`src/rtl/control_unit_if.sv`:
```
// Bundle between the fetch/execute sequencer and the A/B datapath plus instruction memory.
// The master side is the sequencer; the slave side is the datapath/memory.
interface control_unit_if #(
    parameter int PC_W = 8
);
    logic            enable;
    logic [15:0]     instr;
    logic            alu_z;
    logic            alu_n;
    logic            alu_c;
    logic [PC_W-1:0] pc;
    logic            load_a;
    logic            load_b;
    logic [1:0]      sel_a;
    logic [1:0]      sel_b;
    logic [2:0]      alu_op;
    logic [7:0]      literal;
    logic [2:0]      flags;
    logic            halted;
    logic            illegal;

    modport master (
        input  enable, instr, alu_z, alu_n, alu_c,
        output pc, load_a, load_b, sel_a, sel_b, alu_op, literal, flags, halted, illegal
    );

    modport slave (
        output enable, instr, alu_z, alu_n, alu_c,
        input  pc, load_a, load_b, sel_a, sel_b, alu_op, literal, flags, halted, illegal
    );
endinterface

```
`src/rtl/control_unit.sv`:
```
// Two-cycle fetch/execute sequencer holding PC, IR and the Z/N/C flags.
// Strobes and selects are decoded combinationally from state and IR.
module control_unit #(
    parameter int          PC_W     = 8,
    parameter int unsigned RESET_PC = 0
) (
    input  logic          clk,
    input  logic          reset,
    control_unit_if.master bus
);
    typedef enum logic [1:0] {
        FETCH = 2'b00,
        EXEC  = 2'b01,
        HALT  = 2'b10
    } state_t;

    localparam logic [7:0] OP_NOP  = 8'h00;
    localparam logic [7:0] OP_MOVA = 8'h01;
    localparam logic [7:0] OP_MOVB = 8'h02;
    localparam logic [7:0] OP_MAB  = 8'h03;
    localparam logic [7:0] OP_MBA  = 8'h04;
    localparam logic [7:0] OP_ADD  = 8'h05;
    localparam logic [7:0] OP_SUB  = 8'h06;
    localparam logic [7:0] OP_AND  = 8'h07;
    localparam logic [7:0] OP_OR   = 8'h08;
    localparam logic [7:0] OP_JMP  = 8'h09;
    localparam logic [7:0] OP_JEQ  = 8'h0A;
    localparam logic [7:0] OP_JNE  = 8'h0B;
    localparam logic [7:0] OP_JLT  = 8'h0C;
    localparam logic [7:0] OP_HLT  = 8'hFF;

    localparam logic [PC_W-1:0] RESET_PC_V = PC_W'(RESET_PC);

    state_t          state_q, state_d;
    logic [PC_W-1:0] pc_q, pc_d;
    logic [15:0]     ir_q, ir_d;
    logic [2:0]      flags_q, flags_d;

    logic [7:0] opcode;
    logic [7:0] lit;
    logic       loadA, loadB;
    logic [1:0] selA, selB;
    logic [2:0] aluOp;
    logic       aluWrite;
    logic       jumpTaken;
    logic       isIllegal;

    assign opcode = ir_q[15:8];
    assign lit    = ir_q[7:0];

    // Jumps look only at the registered flags, never at the live ALU inputs.
    always_comb begin
        loadA     = 1'b0;
        loadB     = 1'b0;
        selA      = 2'b00;
        selB      = 2'b00;
        aluOp     = 3'b000;
        aluWrite  = 1'b0;
        jumpTaken = 1'b0;
        isIllegal = 1'b0;
        if (state_q == EXEC) begin
            case (opcode)
                OP_NOP:  ;
                OP_MOVA: begin loadA = 1'b1; selA = 2'b01; end
                OP_MOVB: begin loadB = 1'b1; selB = 2'b01; end
                OP_MAB:  begin loadA = 1'b1; selA = 2'b10; end
                OP_MBA:  begin loadB = 1'b1; selB = 2'b10; end
                OP_ADD:  begin loadA = 1'b1; aluOp = 3'b000; aluWrite = 1'b1; end
                OP_SUB:  begin loadA = 1'b1; aluOp = 3'b001; aluWrite = 1'b1; end
                OP_AND:  begin loadA = 1'b1; aluOp = 3'b010; aluWrite = 1'b1; end
                OP_OR:   begin loadA = 1'b1; aluOp = 3'b011; aluWrite = 1'b1; end
                OP_JMP:  jumpTaken = 1'b1;
                OP_JEQ:  jumpTaken = flags_q[2];
                OP_JNE:  jumpTaken = ~flags_q[2];
                OP_JLT:  jumpTaken = flags_q[1];
                OP_HLT:  ;
                default: isIllegal = 1'b1;
            endcase
        end
    end

    always_comb begin
        state_d = state_q;
        pc_d    = pc_q;
        ir_d    = ir_q;
        flags_d = flags_q;
        case (state_q)
            FETCH: begin
                if (bus.enable) begin
                    ir_d    = bus.instr;
                    state_d = EXEC;
                end
            end
            EXEC: begin
                if (aluWrite) begin
                    flags_d = {bus.alu_z, bus.alu_n, bus.alu_c};
                end
                if (opcode == OP_HLT) begin
                    state_d = HALT;
                end else begin
                    state_d = FETCH;
                    pc_d    = jumpTaken ? PC_W'(lit) : pc_q + PC_W'(1);
                end
            end
            HALT:    state_d = HALT;
            default: state_d = FETCH;
        endcase
    end

    always_ff @(posedge clk) begin
        if (reset) begin
            state_q <= FETCH;
            pc_q    <= RESET_PC_V;
            ir_q    <= 16'h0000;
            flags_q <= 3'b000;
        end else begin
            state_q <= state_d;
            pc_q    <= pc_d;
            ir_q    <= ir_d;
            flags_q <= flags_d;
        end
    end

    assign bus.pc      = pc_q;
    assign bus.load_a  = loadA;
    assign bus.load_b  = loadB;
    assign bus.sel_a   = selA;
    assign bus.sel_b   = selB;
    assign bus.alu_op  = aluOp;
    assign bus.literal = lit;
    assign bus.flags   = flags_q;
    assign bus.halted  = (state_q == HALT);
    assign bus.illegal = isIllegal;
endmodule

```
`src/flat_wrapper.sv`:
```
// flat-port wrapper written by rule: the top's interface ports become plain ports
module control_unit_flat 
#(
    parameter int          PC_W     = 8,
    parameter int unsigned RESET_PC = 0
)
  (clk, reset, bus_enable, bus_instr, bus_alu_z, bus_alu_n, bus_alu_c, bus_pc, bus_load_a, bus_load_b, bus_sel_a, bus_sel_b, bus_alu_op, bus_literal, bus_flags, bus_halted, bus_illegal);
  control_unit_if #(.PC_W(PC_W)) bus_i ();
  input  logic clk;
  input  logic reset;
  input wire logic [$bits(bus_i.enable)-1:0] bus_enable;
  input wire logic [$bits(bus_i.instr)-1:0] bus_instr;
  input wire logic [$bits(bus_i.alu_z)-1:0] bus_alu_z;
  input wire logic [$bits(bus_i.alu_n)-1:0] bus_alu_n;
  input wire logic [$bits(bus_i.alu_c)-1:0] bus_alu_c;
  output wire logic [$bits(bus_i.pc)-1:0] bus_pc;
  output wire logic [$bits(bus_i.load_a)-1:0] bus_load_a;
  output wire logic [$bits(bus_i.load_b)-1:0] bus_load_b;
  output wire logic [$bits(bus_i.sel_a)-1:0] bus_sel_a;
  output wire logic [$bits(bus_i.sel_b)-1:0] bus_sel_b;
  output wire logic [$bits(bus_i.alu_op)-1:0] bus_alu_op;
  output wire logic [$bits(bus_i.literal)-1:0] bus_literal;
  output wire logic [$bits(bus_i.flags)-1:0] bus_flags;
  output wire logic [$bits(bus_i.halted)-1:0] bus_halted;
  output wire logic [$bits(bus_i.illegal)-1:0] bus_illegal;
  assign bus_i.enable = bus_enable;
  assign bus_i.instr = bus_instr;
  assign bus_i.alu_z = bus_alu_z;
  assign bus_i.alu_n = bus_alu_n;
  assign bus_i.alu_c = bus_alu_c;
  assign bus_pc = bus_i.pc;
  assign bus_load_a = bus_i.load_a;
  assign bus_load_b = bus_i.load_b;
  assign bus_sel_a = bus_i.sel_a;
  assign bus_sel_b = bus_i.sel_b;
  assign bus_alu_op = bus_i.alu_op;
  assign bus_literal = bus_i.literal;
  assign bus_flags = bus_i.flags;
  assign bus_halted = bus_i.halted;
  assign bus_illegal = bus_i.illegal;
  control_unit #(.PC_W(PC_W), .RESET_PC(RESET_PC)) u_core (.clk(clk), .reset(reset), .bus(bus_i));
endmodule
```
`config.mk`:
```
export PLATFORM = asap7
export DESIGN_NAME = control_unit_flat
export DESIGN_NICKNAME = d
export VERILOG_FILES = /design/src/rtl/control_unit_if.sv /design/src/rtl/control_unit.sv /design/src/flat_wrapper.sv
export SDC_FILE = /design/constraint.sdc
export NUM_CORES = 1
export LEC_CHECK = 0
export ABC_CLOCK_PERIOD_IN_PS = 200
export BUFFER_PORTS_ARGS = -buffer_cell BUFx2_ASAP7_75t_R
export CAP_MARGIN = 25
export CORE_ASPECT_RATIO = 1.25
export CORE_MARGIN = 3
export CORE_UTILIZATION = 55
export CORNER = BC
export CTS_BUF_LIST = BUFx8_ASAP7_75t_R
export DETAILED_ROUTE_END_ITERATION = 8
export PLACE_DENSITY = 0.84
export REMOVE_ABC_BUFFERS = 1
export SLEW_MARGIN = 20
export SYNTH_ARGS = -nofsm -noshare
export SYNTH_HDL_FRONTEND = slang
export SYNTH_SLANG_ARGS = --single-unit
```
`constraint.sdc`:
```
# times in ps, capacitances in fF
create_clock -name clk -period 200 [get_ports clk]
set_input_delay 40 -clock clk [delete_from_list [all_inputs] [get_ports clk]]
set_output_delay 40 -clock clk [all_outputs]
set_load 2 [all_outputs]
```
Word level (Yosys, flattened, before mapping)
Index checks and enable logic that the tools add are counted.
- bits in registers: 29
- bits of input ports: 22
- output and inout bits: 30
- word-level logic and storage cells: 52
- $add $sub $neg: 1
- equal/unequal tests: 16
- muxes and demuxes: 20
- bitwise logic cells: 2
- reduce and logical (&&, ||, !) cells: 9
- operators by type and width (operator ; number):
    $eq 8x4->1 const B ; 5
    $eq 8x3->1 const B ; 4
    $eq 8x2->1 const B ; 2
    $reduce_or 14->1 ; 1
    $pmux 2 s3 ; 2
    $mux 1 ; 9
    $add 8x1->8 const B ; 1
    $eq 8x1->1 const B ; 1
    $eq 8x8->1 const B ; 1
    $logic_not 8->1 ; 1
    $mux 2 ; 4
    $mux 8 ; 1
    $pmux 2 s2 ; 2
    $reduce_and 2->1 ; 3
    $reduce_or 6->1 ; 1
    $pmux 1 s4 ; 1
    $reduce_or 4->1 ; 1
    $mux 3 ; 1
    $eq 2x1->1 const B ; 1
    $eq 2x2->1 const B ; 1
    $logic_not 2->1 ; 1
    $ne 2x2->1 const B ; 1
    $not 1->1 ; 2
    $reduce_or 2->1 ; 1

Longest topological paths before layout
- depth after elaboration: 5
- mapped depth: 7

Least setup slack after synthesis
OpenSTA, ideal clock, no wires.
- path type: reg-to-output
- from: register u_core.ir_q[15]
- to: output bus_load_b
- arrival time: 160.9 ps
- data required time: 160.0 ps
- setup slack: -0.9 ps
- cell stages (with the launch flop): 5
- buffers on the path: 0
- cells stage by stage: DFFHQNx1 > AND4x1 > AND3x1 > AND5x1 > OR2x2
- cells in the longest elaborated chain, start to end: 4
- ends and longest elaborated chain (item ; line ; source):
    start: declaration ; control_unit.sv:36 ; logic [15:0] ir_q, ir_d;
    start signal: assignment ; control_unit.sv:119 ; ir_q <= ir_d;
    $eq 8x2->1 / $eq 8x3->1 (equally long branches) ; control_unit.sv:62 ; case (opcode)
    $reduce_or 2->1 (no line) (*) ; - ;
    $mux 1 (*) ; control_unit.sv:62 ;
    $mux 1 (*) ; control_unit.sv:61 ; if (state_q == EXEC) begin
    end: declaration ; flat_wrapper.sv:18 ; output wire logic [$bits(bus_i.load_b)-1:0] bus_load_b;
Mark *: on every way between the ends. The rest lies on a longest branch, timed or not.

Worst setup path in the final report
Same ends and word-level chain as after synthesis.

==> run_summary.xml <==
<?xml version="1.0" encoding="UTF-8"?>
<metrics>
  <group name="place">
    <metric name="port_buffers" unit="">50</metric>
    <metric name="gp_routability_congestion" unit="">0.503</metric>
    <metric name="dpl.hpwl" unit="um">494</metric>
    <metric name="dpl-instance-area" unit="um^2">29.3</metric>
    <metric name="dp.cells" unit="">298</metric>
  </group>
  <group name="floorplan">
    <metric name="ios" unit="">52</metric>
    <metric name="die_x" unit="um">11.9</metric>
    <metric name="starting_density" unit="%">58.6</metric>
    <metric name="rows" unit="">26</metric>
    <metric name="die_area" unit="um^2">159</metric>
    <metric name="fp.dieH" unit="um">13.4</metric>
    <metric name="floorplan.core_area" unit="um^2">40.9</metric>
  </group>
  <group name="finish">
    <metric name="num-nets-final" unit="">287</metric>
    <metric name="area.growth.synth_to_final" unit="%">35.3</metric>
    <metric name="post_layout_nonfiller_instances" unit="">318</metric>
    <metric name="postLayoutCellArea" unit="um^2">32.5</metric>
    <metric name="final_layout_size_suffix_gt1_share" unit="%">54.9</metric>
    <metric name="diodes" unit="">0</metric>
  </group>
  <group name="clocking">
    <metric name="worstSkewPairLatency" unit="ps">36</metric>
    <metric name="clk_pin_slew" unit="ps">11</metric>
    <metric name="cts_inserted_buffers" unit="">5</metric>
    <metric name="cts_tree" unit="">done</metric>
    <metric name="cts_hold_buffers" unit="">0</metric>
    <metric name="cts-root-buf" unit="">BUFx8</metric>
    <metric name="clock-sinks" unit="">29</metric>
    <metric name="htree_num_levels" unit="">2</metric>
    <metric name="buffer_levels_on_the_longest_clock_path" unit="">2</metric>
  </group>
  <group name="yosys">
    <metric name="synth_area_per_cell" unit="um^2">0.122</metric>
    <metric name="synth_seq_cells" unit="">29</metric>
    <metric name="synth_top_cells_by_area" unit="">DFFHQNx1 35%, OA211x2 14%, NAND2x1 7.7%</metric>
    <metric name="seq_area_frac_synth" unit="%">35.3</metric>
    <metric name="syn_inst" unit="">197</metric>
    <metric name="post_synth_instance_area" unit="um^2">24.0</metric>
    <metric name="synth.lib_cells_used.distinct" unit="">27</metric>
    <metric name="yosys.area.top_type" unit="">DFFHQNx1</metric>
    <metric name="synth.yosys.warnings" unit="">1</metric>
    <metric name="synth_flop_cell" unit="">DFFHQNx1</metric>
    <metric name="postSynth.asyncResetShare" unit="%">0</metric>
    <metric name="synth_top_cell_area_share" unit="%">35.3</metric>
    <metric name="synth_common_cells" unit="">29 x DFFHQNx1, 29 x INVx1, 28 x OA211x2</metric>
  </group>
  <group name="worst_setup_path">
    <metric name="crit_path_max_fanout" unit="">3</metric>
    <metric name="crit_path_end_kind" unit="">primary output</metric>
    <metric name="critical_path_arrival" unit="ps">188</metric>
    <metric name="critical-path-top-delay-family" unit="">simple AND/OR/NAND/NOR gates</metric>
    <metric name="cp_slowest_cell" unit="">DFFHQNx1</metric>
    <metric name="worstPathCellList" unit="">AND4x1, AND3x1, AND5x1, OR2x2, BUFx3</metric>
    <metric name="worstSetupStartpointType" unit="">register</metric>
    <metric name="worst-endpoint-required" unit="ps">160</metric>
    <metric name="critical_path_buf_inv_count" unit="">1</metric>
    <metric name="worst-setup-path-type" unit="">register to primary output</metric>
    <metric name="max_stage_delay" unit="ps">40</metric>
  </group>
  <group name="min_path">
    <metric name="hold_path_class" unit="">primary input to register</metric>
  </group>
  <group name="routing">
    <metric name="totalWireLength" unit="um">627</metric>
    <metric name="drc" unit="">0</metric>
    <metric name="detail_route.first_pass.iterations" unit="">2</metric>
    <metric name="drt.antenna.violating_nets" unit="">0</metric>
    <metric name="avgViaCountPerCell" unit="">6.20</metric>
    <metric name="dr_iter_0_viols" unit="">30</metric>
    <metric name="detailroute.via_count" unit="">1972</metric>
    <metric name="wl_per_cell" unit="um">1.97</metric>
  </group>
  <group name="global_route">
    <metric name="first_pass_grt_wire_length" unit="um">925</metric>
    <metric name="first_global_vias" unit="">1903</metric>
    <metric name="track_usage" unit="%">4.66</metric>
    <metric name="maximum_number_of_pins_on_one_net_before_global_route_repair" unit="">19</metric>
    <metric name="grt-ovfl-total" unit="">0</metric>
  </group>
  <group name="sta">
    <metric name="fmax" unit="MHz">4390</metric>
    <metric name="timing.final.ws_setup" unit="ps">-27.9</metric>
    <metric name="timing_hold_violations_final" unit="">0</metric>
    <metric name="final_critical_path_time_including_i_o_delays_and_setup" unit="ps">228</metric>
    <metric name="worst_pin_slew" unit="ps">62.8</metric>
    <metric name="period_share" unit="%">114</metric>
    <metric name="max-slew-margin-rel" unit="%">80.4</metric>
    <metric name="final.setup.tns" unit="ps">-180</metric>
    <metric name="report.final.slew_viol_count" unit="">0</metric>
    <metric name="setup_viol" unit="">10</metric>
    <metric name="rsz0062_at_grt" unit="">yes</metric>
    <metric name="clock_skew" unit="ps">1.65</metric>
  </group>
  <group name="pwr">
    <metric name="p_leak" unit="uW">0.0224</metric>
    <metric name="totalPowerFinal" unit="uW">584</metric>
    <metric name="peakVddDrop" unit="mV">7.49</metric>
    <metric name="power_density" unit="mW/mm^2">18000</metric>
  </group>
  <group name="outcome">
    <metric name="failed_checks" unit="">negative setup slack</metric>
    <metric name="outcome" unit="">finished with violations</metric>
  </group>
  <group name="job">
    <metric name="max-cap-violations" unit="">0</metric>
  </group>
</metrics>
-- layer usage --
metal | GRT usage, % | up-vias | routed length (um)
M6 | 0 | 0 | 0
M3 | 9.12 | 109 | 295
M1 | - | 809 | -
M2 | 7.67 | 1021 | 192
M7 | 0 | - | 0
M4 | 3.55 | 33 | 89
M5 | 2.60 | 0 | 49
-- registers in the layout, indices dropped and copies added (netlist names) --
name              count
u_core.bus.flags      3
u_core.ir_q          16
u_core.state_q        2
u_core.bus.pc         8
-- metrics by stage --
stage / util (%) / hold WS (ps) / setup slack [ps]
after global routing: 79.3 / 19.2 / -32.1
after CTS: 77.4 / 19.6 / -27.1
after floorplan: - / 35.3 / -0.970
after detailed placement: 71.7 / 45.9 / 1.71
after global placement: 71.7 / 44.2 / 4.06
final: 79.3 / 19.9 / -27.9
-- what timing repair did --
action,CTS,global route
hold endpoints to repair,0,0
gates resized for setup,15,7
setup endpoints to repair,9,14
pin swaps,10,12
setup buffers,7,5
-- area by class of cell --
class                           instances  area [um^2]
Multi-Input combinational cell        116         12.8
Sequential cell                        29         8.50
Fill cell                             193         8.49
Timing Repair Buffer                   83         7.10
Tap cell                               52         1.52
Inverter                               29         1.31
Clock buffer                            6         1.05
Clock inverter                          2        0.117
Tie cell                                1       0.0437
-- cells in the final DEF (no fill, tap or decap), drive strengths merged, types with 2 or more instances in the layout --
master	count
AND2	7
AND3	4
AND4	4
AND5	5
AO21	9
AOI211	2
AOI221	3
BUF	89
DFFHQN	29
INV	31
NAND2	21
NOR2	5
OA21	6
OA211	28
OAI21	4
OR2	4
OR3	8
OR4	3
-- where the power goes --
group,internal (uW),switching [uW],total (uW),leakage (uW)
Clock,139,85.6,224,0.000978
Sequential,234,11.2,245,0.00483
Combinational,61.2,54.0,115,0.0166
Total,434,151,584,0.0224
-- path summary, 6_finish.rpt --
check	startpoint	to	cells after the start	slack [ps]
worst max register to register	u_core.ir_q[15]$_SDFFE_PP0P_	u_core.bus.flags[2]$_SDFFE_PP0P_	9	-0.03
worst min register to register	u_core.bus.pc[3]$_SDFFE_PP0P_	u_core.bus.pc[3]$_SDFFE_PP0P_	1	45
worst max-delay path	u_core.ir_q[15]$_SDFFE_PP0P_	bus_load_b	5	-28
worst min-delay path	reset	u_core.bus.pc[4]$_SDFFE_PP0P_	2	20
-- cell families after synthesis --
group / count (synthesis) / share of synthesized area, %
and+or+nand+nor: 62 / 25.3
AOI/OAI and AO/OA: 54 / 26.4
buffers and inverters: 51 / 12.8
DFF: 29 / 35.3
other: 1 / 0.182
Power figures use the tool's default switching activity.
